### src/rtl/xtea_drv.sv
// ----------------------------------------------------------------------------
// xtea_drv
//   Command driver for a single-block XTEA core. Upstream blocks
//   {data, key, direction} are queued in a small FIFO. They are then issued
//   one at a time to the core as a one-cycle request pulse. The core's answer
//   is held on a valid/ready downstream port until it is consumed. If the
//   core does not answer within TIMEOUT cycles, the block is dropped and the
//   sticky err_o flag is raised.
//
// Parameters
//   FIFO_DEPTH : command FIFO depth (power of two, >= 2)
//   TIMEOUT    : WAIT cycles allowed for core_valid_i before dropping (>= 1)
//
// Ports
//   clk, rst_i          : clock (rising edge) and async active-low reset
//   s_valid_i/s_ready_o : upstream handshake; push when both are high
//   s_data_i/s_key_i    : 64-bit block and 128-bit key
//   s_decrypt_i         : direction (1 = decrypt)
//   core_valid_o/en_o   : one-cycle request pulse to the core
//   core_data/key/decrypt_o : request payload, held from one issue to the next
//   core_result_i/valid_i/busy_i : core response and busy indication
//   m_valid_o/m_ready_i : downstream handshake
//   m_data_o/m_decrypt_o: result block and the direction it was issued with
//   err_o               : sticky timeout flag
//   blk_cnt_o           : completed (delivered) block count, wraps at 16 bits
// ----------------------------------------------------------------------------
module xtea_drv #(
  parameter int unsigned FIFO_DEPTH = 4,
  parameter int unsigned TIMEOUT    = 255
) (
  input  logic         clk,
  input  logic         rst_i,
  input  logic         s_valid_i,
  output logic         s_ready_o,
  input  logic [63:0]  s_data_i,
  input  logic [127:0] s_key_i,
  input  logic         s_decrypt_i,
  output logic         core_valid_o,
  output logic         core_en_o,
  output logic [63:0]  core_data_o,
  output logic [127:0] core_key_o,
  output logic         core_decrypt_o,
  input  logic [63:0]  core_result_i,
  input  logic         core_valid_i,
  input  logic         core_busy_i,
  output logic         m_valid_o,
  input  logic         m_ready_i,
  output logic [63:0]  m_data_o,
  output logic         m_decrypt_o,
  output logic         err_o,
  output logic [15:0]  blk_cnt_o
);

  localparam int unsigned PTR_W = $clog2(FIFO_DEPTH);
  localparam int unsigned CNT_W = PTR_W + 1;
  localparam int unsigned ENT_W = 64 + 128 + 1;
  localparam int unsigned TMR_W = $clog2(TIMEOUT + 1);

  localparam logic [1:0] ST_IDLE  = 2'd0;
  localparam logic [1:0] ST_ISSUE = 2'd1;
  localparam logic [1:0] ST_WAIT  = 2'd2;
  localparam logic [1:0] ST_HOLD  = 2'd3;

  localparam logic [CNT_W-1:0] CNT_FULL  = CNT_W'(FIFO_DEPTH);
  localparam logic [TMR_W-1:0] TMR_LAST  = TMR_W'(TIMEOUT - 1);

  // --------------------------------------------------------------------------
  // Command FIFO
  // --------------------------------------------------------------------------
  logic [ENT_W-1:0] mem_q [FIFO_DEPTH];
  logic [PTR_W-1:0] wr_ptr_q, wr_ptr_d;
  logic [PTR_W-1:0] rd_ptr_q, rd_ptr_d;
  logic [CNT_W-1:0] cnt_q,    cnt_d;
  logic             fifo_full, fifo_empty;
  logic             push, pop;
  logic [ENT_W-1:0] head;

  // FSM and datapath state
  logic [1:0]       state_q,    state_d;
  logic [TMR_W-1:0] tmr_q,      tmr_d;
  logic [63:0]      cdata_q,    cdata_d;
  logic [127:0]     ckey_q,     ckey_d;
  logic             cdec_q,     cdec_d;
  logic [63:0]      mdata_q,    mdata_d;
  logic             mdec_q,     mdec_d;
  logic             err_q,      err_d;
  logic [15:0]      blk_cnt_q,  blk_cnt_d;

  assign fifo_full  = (cnt_q == CNT_FULL);
  assign fifo_empty = (cnt_q == '0);
  // Ready looks only at the registered count, so a pop in the same cycle
  // never frees a slot for a push in that cycle.
  assign s_ready_o  = !fifo_full;
  assign push       = s_valid_i && !fifo_full;
  assign pop        = (state_q == ST_IDLE) && !fifo_empty && !core_busy_i;
  assign head       = mem_q[rd_ptr_q];

  // Depth is a power of two, so pointers wrap by natural overflow.
  always_comb begin
    wr_ptr_d = wr_ptr_q;
    rd_ptr_d = rd_ptr_q;
    cnt_d    = cnt_q;
    if (push) wr_ptr_d = wr_ptr_q + PTR_W'(1);
    if (pop)  rd_ptr_d = rd_ptr_q + PTR_W'(1);
    case ({push, pop})
      2'b10:   cnt_d = cnt_q + CNT_W'(1);
      2'b01:   cnt_d = cnt_q - CNT_W'(1);
      default: cnt_d = cnt_q;
    endcase
  end

  // NOTE: storage array has no reset; emptiness is defined by the reset
  // pointers and count, so clearing the entries would only cost flops.
  always_ff @(posedge clk) begin
    if (push) mem_q[wr_ptr_q] <= {s_data_i, s_key_i, s_decrypt_i};
  end

  // --------------------------------------------------------------------------
  // Issue / wait / hold sequencer
  // --------------------------------------------------------------------------
  // NOTE: every signal driven here gets a default first, so no path leaves
  // a value unassigned and no latch is inferred.
  always_comb begin
    state_d   = state_q;
    tmr_d     = tmr_q;
    cdata_d   = cdata_q;
    ckey_d    = ckey_q;
    cdec_d    = cdec_q;
    mdata_d   = mdata_q;
    mdec_d    = mdec_q;
    err_d     = err_q;
    blk_cnt_d = blk_cnt_q;

    case (state_q)
      ST_IDLE: begin
        if (pop) begin
          cdata_d = head[ENT_W-1 -: 64];
          ckey_d  = head[128:1];
          cdec_d  = head[0];
          state_d = ST_ISSUE;
        end
      end

      ST_ISSUE: begin
        tmr_d   = '0;
        state_d = ST_WAIT;
      end

      ST_WAIT: begin
        if (core_valid_i) begin
          mdata_d = core_result_i;
          mdec_d  = cdec_q;
          tmr_d   = '0;
          state_d = ST_HOLD;
        end else if (tmr_q == TMR_LAST) begin
          // TIMEOUT WAIT cycles have elapsed with no answer: drop the block.
          err_d   = 1'b1;
          tmr_d   = '0;
          state_d = ST_IDLE;
        end else begin
          tmr_d   = tmr_q + TMR_W'(1);
        end
      end

      ST_HOLD: begin
        if (m_ready_i) begin
          blk_cnt_d = blk_cnt_q + 16'd1;
          state_d   = ST_IDLE;
        end
      end

      default: state_d = ST_IDLE;
    endcase
  end

  // NOTE: sequential state uses non-blocking assignments so every register
  // samples the pre-edge values regardless of statement order.
  always_ff @(posedge clk or negedge rst_i) begin
    if (!rst_i) begin
      wr_ptr_q  <= '0;
      rd_ptr_q  <= '0;
      cnt_q     <= '0;
      state_q   <= ST_IDLE;
      tmr_q     <= '0;
      cdata_q   <= '0;
      ckey_q    <= '0;
      cdec_q    <= 1'b0;
      mdata_q   <= '0;
      mdec_q    <= 1'b0;
      err_q     <= 1'b0;
      blk_cnt_q <= '0;
    end else begin
      wr_ptr_q  <= wr_ptr_d;
      rd_ptr_q  <= rd_ptr_d;
      cnt_q     <= cnt_d;
      state_q   <= state_d;
      tmr_q     <= tmr_d;
      cdata_q   <= cdata_d;
      ckey_q    <= ckey_d;
      cdec_q    <= cdec_d;
      mdata_q   <= mdata_d;
      mdec_q    <= mdec_d;
      err_q     <= err_d;
      blk_cnt_q <= blk_cnt_d;
    end
  end

  // --------------------------------------------------------------------------
  // Outputs
  // --------------------------------------------------------------------------
  // The request pulse is decoded from ISSUE, which lasts exactly one cycle.
  assign core_valid_o   = (state_q == ST_ISSUE);
  assign core_en_o      = (state_q == ST_ISSUE);
  assign core_data_o    = cdata_q;
  assign core_key_o     = ckey_q;
  assign core_decrypt_o = cdec_q;
  assign m_valid_o      = (state_q == ST_HOLD);
  assign m_data_o       = mdata_q;
  assign m_decrypt_o    = mdec_q;
  assign err_o          = err_q;
  assign blk_cnt_o      = blk_cnt_q;

endmodule

### config.mk
export PLATFORM = ihp-sg13g2
export DESIGN_NAME = xtea_drv
export DESIGN_NICKNAME = d
export VERILOG_FILES = /design/src/rtl/xtea_drv.sv
export SDC_FILE = /design/constraint.sdc
export NUM_CORES = 1
export LEC_CHECK = 0
export BUFFER_PORTS_ARGS = -buffer_cell sg13g2_buf_2
export CAP_MARGIN = 20
export CORE_AREA = 22 22 422 425
export DETAILED_ROUTE_END_ITERATION = 8
export DIE_AREA = 0 0 444 447
export PLACE_DENSITY = 0.86
export SLEW_MARGIN = 20
export SYNTH_ARGS = -nofsm -noshare
export SYNTH_HDL_FRONTEND = slang
export SYNTH_SLANG_ARGS = --single-unit
export TNS_END_PERCENT = 20
### constraint.sdc
create_clock -name clk -period 1.2 [get_ports clk]
set_input_delay 0.06 -clock clk [delete_from_list [all_inputs] [get_ports clk]]
set_output_delay 0.06 -clock clk [all_outputs]
set_load 0.02 [all_outputs]
==> impl_metrics.yaml, run 1 <==
worst_hold_path:
  hold_path.class: "primary input to flip-flop"
  whs_path_depth: 5
synthesis:
  synth_seq_area_share_pct: 63.2
  synth_area_leaders: "dfrbpq_1, mux2_1, mux4_1, buf_4, buf_16"
  synth_area_sq_um: 82500
  synthCells: 2611
  synth_area_leader_cell: "dfrbpq_1"
  synth-seq-cells: 1064
  netlist.area_leader.share_pct: 63.2
  synth.distinct_cells: 37
  synth_area_per_cell_sq_um: 31.6
  yosys_warnings: 1
die:
  core_sq_um: 160000
  dieArea_sq_um: 198000
  pin_count: 542
  die_y_microns: 447
  die_w_microns: 444
  taps: 0
  rows: 106
  start_util_pct: 51.5
placed_design:
  dpl.hpwl_mm: 118
  post-place-ws_ns: -0.252
  port_buffers: 541
  gp_congestion: 0.575
timing:
  setup_viol: 56
  rsz0062_at_grt: "yes"
  skew_ns: 0.0201
  worst_pin_slew_ns: 0.314
  worst_slack_ns: -0.139
  timing_max_transition_violations_final: 0
  slew_headroom_pct: 87.5
  min_period_ns: 1.34
  min_period_over_period_pct: 112
  fmaxAchievable_ghz: 0.747
  drv_fanout: 1
  finalHoldViolCount: 0
finish:
  multi_input_area_sq_um: 27400
  fin_nets: 4883
  drive_gt1_share_pct: 23.3
  layout_common_cells: "dfrbpq_1, mux2_1, tiehi"
  area_delta_synth_final_pct: 35.1
  utilization_pct: 69.6
  fill_cells: 5658
  final_common_cell: "dfrbpq_1"
  seq_area_sq_um: 52100
drt:
  wl_per_cell_microns: 41.2
  drt-pass1-iter-count: 5
  vias: 29100
  via_per_inst: 6.29
  detail-route-antenna-nets: 0
  drt-initial-drc-count: 1625
  drt_wl_total_mm: 190
  drc_errors: 0
worst_setup_path:
  critPathKind: "flip-flop to flip-flop"
  worst_r2r_endpoint: "blk_cnt_o[12]"
  worstRegToRegCells: 8
  crit_chain: "buf_8 -> nand4_1 -> nor4_2 -> buf_2 -> buf_1 -> buf_1 -> nand4_1 -> xnor2_1"
  slowest_stage: "dfrbpq_2"
  crit_start: "state_q[1]"
  crit_path_max_incr_delay_ns: 0.20
  endpoint_kind: "flip-flop"
  timing.rr.start: "state_q[1]"
  timing.reg2reg.setup_slack_ns: -0.14
  worst_setup_path_start_kind: "flip-flop"
  critPathCapture: "blk_cnt_o[12]"
  cp_max_fo: 4
  worstPathRequired_ns: 1.48
  cp.arrival_ns: 1.62
status:
  status: "finished with violations"
  violations: "max-fanout violations, negative setup slack"
cts:
  clock-sinks: 1064
  clk_latency_ns: 0.42
  root_buffer: "buf_16"
  cts_tree: "done"
  clkTransAtPathRegs_ns: 0.02
  clk_path_buf_depth: 4
  cts_made_buffers: 182
  htree_levels: 5
power:
  total_power_mw: 161
  cellLeakagePower_nw: 4320
  vdd_drop_max_mv: 30.6
  p_per_area_nw_per_um2: 1450
global_route:
  grt_first_pass_wirelength_mm: 264
  use_metal2_pct: 30.3
  grt_busiest_layer: "Metal2"
  grt_max_degree: 17
  grt_pass1_vias: 30700
  grtUsagemetal4_pct: 0.361
  grt-ovfl-total: 0
  antenna_found_initial: 2
  grt.total_usage_pct: 11.6
  metal3_usage_pct: 16.9
job:
  maxCapViolCount: 0
synth_stat cells:
library cell	number
and4_1	2
nor2_2	1
or4_1	1
buf_2	42
nor4_2	1
tiehi	1
buf_8	29
or2_1	2
nand2_1	24
inv_2	1
nand4_1	7
nand3_1	16
xor2_1	5
a221oi_1	1
mux2_1	1033
o21ai_1	5
buf_4	61
a21oi_2	1
nor3_1	5
buf_16	16
dfrbpq_1	1064
inv_1	8
nor3_2	1
nor2b_1	2
and2_1	2
mux4_1	193
a22oi_1	2
nor4_1	2
and3_2	2
a21o_1	1
a21oi_1	6
buf_1	39
nand3b_1	4
xnor2_1	18
nand2b_1	2
or3_1	1
nor2_1	10
repair_timing:
item / in CTS / in global routing
hold buffers: 261 / 0
resized for setup: 89 / 87
endpoints found under the setup margin: 311 / 733
setup buffers: 11 / 47
pin swaps: 8 / 11
endpoints found under the hold margin: 860 / 0
logic make-up after synthesis:
kind of cell	Yosys count	synth area share, %
multiplexers	1226	31.6
flip-flops	1064	63.2
buffers and inverters	196	3.65
AND/OR/NAND/NOR	85	0.956
XOR/XNOR	23	0.405
AO/OA/AOI/OAI	16	0.198
other	1	0.00879
sequential cells by signal, summed over array words and instances, names as in the netlist:
name,flops
rd_ptr_q,2
state_q,2
blk_cnt_o,16
core_data_o,64
core_key_o,128
core_decrypt_o,1
tmr_q,8
m_data_o,64
cnt_q,3
m_decrypt_o,1
err_o,1
wr_ptr_q,2
mem_q,772
worst min-delay path by stage:
stage | startpoint | end | slack, ns
after CTS | core_busy_i | cnt_q[2] | 0.06
final | core_busy_i | cnt_q[2] | 0.14
after global placement | core_result_i[36] | m_data_o[36] | 0.25
after floorplan | rst_i | blk_cnt_o[0] | 0.16
after global routing | core_result_i[41] | m_data_o[41] | 0.08
after detailed placement | core_result_i[51] | m_data_o[51] | 0.25
final cells by class:
class	count	area share, %
multi-input combinational	1350	24.6
antenna	1	0.00488
timing repair buffer	1241	15.9
tie	772	5.03
inverter	9	0.0456
clock buffer	187	7.61
sequential	1064	46.8
per-stage QoR:
| stage | cells | TNS (ns) | area (sq um) | hold WS, ns |
|---|---|---|---|---|
| floorplan | 3382 | 0 | 88100 | 0.157 |
| global placement | 4114 | -8.98 | 96200 | 0.249 |
| detailed placement | 4117 | -11.90 | 96300 | 0.250 |
| CTS | 4576 | -2.54 | 110000 | 0.0630 |
| global route | 4624 | -23.08 | 111000 | 0.0823 |
| finish | 4624 | -1.14 | 111000 | 0.138 |
power breakdown:
group	switching, mW	total (mW)	internal, mW
combinational	18.6	47.2	28.7
sequential	7.48	79.9	72.5
clock	11.3	34.0	22.7
total	37.4	161	124
critical path: cells and delay by family, from the launching register on:
| family | cells | cell delay (ns) |
|---|---|---|
| xor+xnor | 1 | 0.13 |
| buf+inv | 4 | 0.42 |
| flops | 1 | 0.20 |
| simple gates | 3 | 0.48 |
per-layer routing:
layer | wire [microns] | share of wire [%] | up-vias
Metal1 | - | - | 14000
Metal2 | 107000 | 56 | 14300
Metal3 | 76200 | 40 | 784
Metal4 | 7070 | 3.7 | 10
Metal5 | 62 | 0.033 | -
(Power assumes the default switching activity.)
==> run 2: changes to the inputs <==
--- a/config.mk
+++ b/config.mk
@@ -7,9 +7,9 @@
 export LEC_CHECK = 0
 export BUFFER_PORTS_ARGS = -buffer_cell sg13g2_buf_2
 export CAP_MARGIN = 20
-export CORE_AREA = 22 22 422 425
+export CORE_AREA = 22 22 500 360
 export DETAILED_ROUTE_END_ITERATION = 8
-export DIE_AREA = 0 0 444 447
+export DIE_AREA = 0 0 522 382
 export PLACE_DENSITY = 0.86
 export SLEW_MARGIN = 20
 export SYNTH_ARGS = -nofsm -noshare
==> run 2 against run 1 <==
The run still ends with max-fanout violations, negative setup slack unresolved. Via count fell by 1.3%. Sequential cell count stayed put. Sequential power is essentially flat. First-iteration DRC count decreased by 3.1%. Sequential share of layout area shrank 0.58 points. Clock-buffer cell count is the same. Routed wire length shrank 0.49%. Cell area is 1.3% higher. Critical endpoint is now core_data_o[6]. Largest power group unchanged.
==> impl_metrics.yaml, run 2 (synthesized netlist as in run 1, its figures left out) <==
status:
  status: "finished with violations"
  violations: "max-fanout violations, negative setup slack"
finish:
  final_common_cell: "dfrbpq_1"
  max_flop_register: "mem_q"
  largest_reg_flops: 772
  fin_nets: 4888
  layout_common_cells: "dfrbpq_1, mux2_1, tiehi"
  n_antenna_cell: 0
  multi_input_area_sq_um: 27400
  area_delta_synth_final_pct: 36.8
  fill_cells: 5668
  drive_gt1_share_pct: 23.8
  seq_area_sq_um: 52100
global_route:
  grt-ovfl-total: 0
  grt_max_degree: 17
  grt.total_usage_pct: 11.6
  metal3_usage_pct: 18.3
  use_metal2_pct: 28.6
  grtUsagemetal4_pct: 0.314
  grt_busiest_layer: "Metal2"
  grt_first_pass_wirelength_mm: 267
  antenna_found_initial: 0
  grt_pass1_vias: 31100
die:
  die_y_microns: 382
  dieArea_sq_um: 199000
  start_util_pct: 51.4
  rows: 89
  taps: 0
  die_w_microns: 522
  core_sq_um: 161000
  pin_count: 542
worst_setup_path:
  critPathKind: "flip-flop to flip-flop"
  worstPathRequired_ns: 1.50
  worst_r2r_endpoint: "core_data_o[6]"
  timing.reg2reg.setup_slack_ns: -0.1
  critPathCapture: "core_data_o[6]"
  worstRegToRegCells: 10
  worst_setup_path_start_kind: "flip-flop"
  endpoint_kind: "flip-flop"
  cp_max_fo: 8
  crit_start: "state_q[0]"
  cp.arrival_ns: 1.60
  timing.rr.start: "state_q[0]"
placed_design:
  dpl.hpwl_mm: 120
  post-place-ws_ns: -0.968
  port_buffers: 541
  gp_congestion: 0.564
timing:
  worst_slack_ns: -0.0999
  min_period_ns: 1.30
  tns_ns: -6.40
  setup_viol: 228
  fmaxAchievable_ghz: 0.769
  drv_fanout: 1
  worst_pin_slew_ns: 0.261
  rsz0062_at_grt: "yes"
  skew_ns: 0.0333
  timing.hold.ws_ns: 0.154
  finalHoldViolCount: 0
  min_period_over_period_pct: 108
  slew_headroom_pct: 89.6
  timing_max_transition_violations_final: 0
drt:
  drt-pass1-iter-count: 4
  via_per_inst: 6.20
  detail-route-antenna-nets: 0
  drt_wl_total_mm: 190
  vias: 28700
  drt-initial-drc-count: 1574
  wl_per_cell_microns: 41.0
  drc_errors: 0
worst_hold_path:
  hold_path.class: "primary input to async pin"
cts:
  clk_latency_ns: 0.42
  root_buffer: "buf_16"
  clk_path_buf_depth: 4
  cts_tree: "done"
  clkTransAtPathRegs_ns: 0.02
  clock-sinks: 1064
  htree_levels: 5
  cts_made_buffers: 182
power:
  total_power_mw: 162
  cellLeakagePower_nw: 4290
  vdd_drop_max_mv: 19.5
  p_per_area_nw_per_um2: 1440
job:
  maxCapViolCount: 0
-- run 2: cell count changes in the layout (fill, tap and decap cells not counted), sizes merged --
cell / delta
buf: +6
antennanp: -1
dlygate4sd3: -1
-- run 2: timing repair --
item | in CTS | in global routing
gates cloned | 0 | 0
resized for setup | 110 | 210
pin swaps | 7 | 9
setup endpoints to repair | 728 | 809
hold endpoints to repair | 851 | 0
setup buffers | 14 | 40
hold buffers | 260 | 0
-- run 2: metal layers --
layer / vias to the layer above / routed length, microns
Metal5: - / 19
Metal4: 4 / 5100
Metal3: 617 / 80900
Metal2: 14000 / 103000
Metal1: 14000 / -
-- run 2: metrics by stage --
| step | cell area, sq um | cells | utilization [%] |
|---|---|---|---|
| floorplan | 88100 | 3382 | - |
| global placement | 96100 | 4126 | 59.8 |
| detailed placement | 96100 | 4132 | 59.8 |
| CTS | 110000 | 4590 | 68.4 |
| global route | 113000 | 4628 | 70.2 |
| finish | 113000 | 4628 | 70.2 |
-- run 2: final cells by class --
class,instances,share of cell area (%)
multi-input combinational,1350,24.3
clock buffer,187,7.52
sequential,1064,46.2
timing repair buffer,1246,17.0
tie,772,4.96
inverter,9,0.0450
-- run 2: worst min path at each step --
stage | slack (ns) | to | start | depth (start not counted)
4_1_cts | 0.06 | core_key_o[34] | rst_i | 2
2_1_floorplan | 0.16 | blk_cnt_o[0] | rst_i | 0
3_5_place_dp | 0.25 | m_data_o[45] | core_result_i[45] | 2
6_report | 0.15 | core_key_o[34] | rst_i | 2
5_1_grt | 0.02 | core_key_o[64] | rst_i | 3
3_3_place_gp | 0.25 | m_data_o[50] | core_result_i[50] | 2
-- run 2: critical path, cell delays in order, from the launching register on --
cell	delay, ns
dfrbpq_2	0.20
nor3_2	0.13
buf_2	0.13
o21ai_1	0.07
buf_2	0.09
buf_8	0.08
buf_16	0.08
buf_16	0.08
buf_1	0.08
buf_8	0.09
mux2_1	0.14
-- run 2: report_power, final --
group / internal [mW] / total, mW / switching, mW
logic: 29.8 / 48.3 / 18.5
registers: 72.5 / 79.9 / 7.48
clock network: 22.7 / 34.0 / 11.4
==> run 3: changes to the inputs <==
--- a/config.mk
+++ b/config.mk
@@ -5,12 +5,13 @@
 export SDC_FILE = /design/constraint.sdc
 export NUM_CORES = 1
 export LEC_CHECK = 0
+export ABC_AREA = 1
 export BUFFER_PORTS_ARGS = -buffer_cell sg13g2_buf_2
 export CAP_MARGIN = 20
-export CORE_AREA = 22 22 500 360
+export CORE_AREA = 22 22 507 365
 export DETAILED_ROUTE_END_ITERATION = 8
-export DIE_AREA = 0 0 522 382
-export PLACE_DENSITY = 0.86
+export DIE_AREA = 0 0 529 387
+export PLACE_DENSITY = 0.88
 export SLEW_MARGIN = 20
 export SYNTH_ARGS = -nofsm -noshare
 export SYNTH_HDL_FRONTEND = slang
==> run 3 against run 2 <==
The run still ends with max-fanout violations, negative setup slack unresolved. Synthesized cell count increased by 88%. Routed wire length up 57%. Critical path depth up 3. First-iteration DRC count rose to 4.0 times the previous value. Clock skew down 0.0090 ns. Non-clock buffer count grew 460. Clock power rose by 4%. Global-route usage is 4.5 points higher. Register-to-register slack worse by 0.21 ns. Core utilization grew 3.1 points. Die area up 2.7%.
==> impl_metrics.yaml, run 3 <==
synthesis:
  synth_area_leader_cell: "dfrbpq_1"
  synth.top_cells.by_count: "nand2_1, o21ai_1, dfrbpq_1, inv_1, a21oi_1"
  synth-seq-cells: 1064
  synth_area_sq_um: 85300
  netlist.area_leader.share_pct: 61.1
  yosysMostFrequentCell: "nand2_1"
  synth_flop_cell: "dfrbpq_1"
  yosys_warnings: 1
  synth.distinct_cells: 25
  synthCells: 4914
  synth_area_leaders: "dfrbpq_1, o21ai_1, nand2_1, a21oi_1, a21o_1"
  synth_area_per_cell_sq_um: 17.4
  synth_seq_area_share_pct: 61.1
die:
  taps: 0
  start_util_pct: 51.7
  rows: 90
  die_y_microns: 387
  dieArea_sq_um: 205000
  die_w_microns: 529
  core_sq_um: 165000
  pin_count: 542
finish:
  fin_nets: 7474
  final_common_cell: "o21ai_1"
  stdcell_area_sq_um: 121000
  fin_cells: 7214
  layout_common_cells: "o21ai_1, dfrbpq_1, nand2_1"
  area_delta_synth_final_pct: 41.9
  max_flop_register: "mem_q"
  drive_gt1_share_pct: 22.1
  largest_reg_flops: 772
  fill_cells: 5713
  n_antenna_cell: 0
placed_design:
  port_buffers: 541
  dpl.hpwl_mm: 155
  place_area_sq_um: 101000
  dpl.cell_count: 6655
  gp_congestion: 0.543
global_route:
  grt.total_usage_pct: 16.1
  antenna_found_initial: 0
  grt_first_pass_wirelength_mm: 380
  grt_max_degree: 17
  grt-ovfl-total: 0
  grt_pass1_vias: 45300
drt:
  drt-pass1-iter-count: 6
  detail-route-antenna-nets: 0
  drc_errors: 0
  drt-initial-drc-count: 6362
  wl_per_cell_microns: 41.2
  drt_wl_total_mm: 297
  vias: 50500
  via_per_inst: 7.00
worst_setup_path:
  crit_chain: "buf_8 -> nor2_2 -> nand2b_1 -> a21oi_2 -> buf_8 -> buf_16 -> inv_16 -> buf_16 -> buf_16 -> buf_16 -> buf_16 -> nand2_2 -> o21ai_1"
  worst_setup_path_start_kind: "flip-flop"
  crit_path_max_incr_delay_ns: 0.20
  cp.arrival_ns: 1.76
  cpMostUsedCell: "buf_16"
  crit_family: "buffers and inverters"
  path_buf_inv: 8
  critPathKind: "flip-flop to flip-flop"
  endpoint_kind: "flip-flop"
  slowest_stage: "dfrbpq_2"
  cp_max_fo: 6
  worstPathRequired_ns: 1.45
timing:
  finalHoldViolCount: 0
  drv_fanout: 1
  worst_slack_ns: -0.307
  worst_pin_slew_ns: 0.367
  timing_max_transition_violations_final: 0
  min_period_over_period_pct: 126
  tns_ns: -75.96
  setup_viol: 794
  slew_headroom_pct: 85.4
  fmaxAchievable_ghz: 0.663
  timing.hold.ws_ns: 0.213
  skew_ns: 0.0243
  rsz0062_at_grt: "yes"
  min_period_ns: 1.51
status:
  status: "finished with violations"
  violations: "max-fanout violations, negative setup slack"
power:
  vdd_drop_max_mv: 41.8
  cellLeakagePower_nw: 4100
  p_per_area_nw_per_um2: 1390
cts:
  clkTransAtPathRegs_ns: 0.03
  cts_made_buffers: 182
  clock-sinks: 1064
  clk_latency_ns: 0.42
  root_buffer: "buf_16"
  htree_levels: 5
  clk_path_buf_depth: 4
  cts_tree: "done"
worst_hold_path:
  hold_path.class: "primary input to flip-flop"
job:
  maxCapViolCount: 0
==> run 3: layout make-up <==
class / instances / area, sq um / area share [%]
clock buffer: 187 / 8480 / 7.01
timing repair buffer: 1706 / 24300 / 20.1
inverter: 419 / 2320 / 1.92
multi-input combinational: 3066 / 28100 / 23.3
sequential: 1064 / 52100 / 43.1
tie: 772 / 5600 / 4.63
==> run 3: worst paths after layout <==
| check | startpoint | endpoint | slack (ns) | cells past startpoint |
|---|---|---|---|---|
| max reg2reg | state_q[0] | core_key_o[21] | -0.31 | 13 |
| max in group asynchronous | rst_i | core_key_o[101] | 0.27 | 5 |
| min reg2reg | mem_q[2][85] | mem_q[2][85] | 0.29 | 2 |
| max | state_q[0] | core_key_o[21] | -0.31 | 13 |
| min in group asynchronous | rst_i | core_data_o[7] | 0.46 | 4 |
| min | core_result_i[29] | m_data_o[29] | 0.21 | 3 |
==> run 3: power by group <==
group	internal [mW]	total [mW]	switching (mW)
Clock	22.7	35.2	12.5
Combinational	22.7	55.1	32.4
Sequential	70.1	78.0	7.84
Total	115	168	52.7
==> run 3: cells by family (layout without fill, tap and decap cells) <==
family                    count (synthesis)  after routing  share of synthesized area [%]
and+or+nand+nor                        1227           1227                           10.6
xor gates and xnor gates                 15             15                          0.255
DFF                                    1064           1064                           61.1
other                                     1            772                        0.00851
muxes                                    66             66                           1.40
buffers and inverters                   783           2312                           7.11
AOI/OAI and AO/OA                      1758           1758                           19.5
==> run 3: repair_timing <==
action                                 in CTS  in global routing
gates resized for setup                   331                384
pin swaps                                  79                111
endpoints found under the hold margin     848                  0
hold buffers                              261                  0
setup endpoints to repair                 903                969
setup buffers                              41                 90
==> run 3: worst reg2reg max path, stage by stage, from the launching register on <==
cell,delay (ns)
dfrbpq_2,0.20
buf_8,0.08
nor2_2,0.08
nand2b_1,0.11
a21oi_2,0.16
buf_8,0.13
buf_16,0.08
inv_16,0.03
buf_16,0.08
buf_16,0.10
buf_16,0.09
buf_16,0.08
nand2_2,0.03
o21ai_1,0.13
==> run 3: stage by stage <==
stage	setup slack (ns)	utilization, %	total power, mW
after detailed placement	-0.359	61.5	116
after global routing	-0.385	73.4	172
after global placement	-0.310	61.5	114
after CTS	-0.142	71.0	155
final	-0.307	73.4	168
after floorplan	-0.218	-	97.5
==> run 3: routing by layer <==
metal   track usage [%]  vias up  wire length [microns]
Metal4             3.17      221                  49800
Metal5            0.254        -                   2210
Metal3             22.6     5345                 110000
Metal1                -    20900                      -
Metal2             40.6    24000                 135000
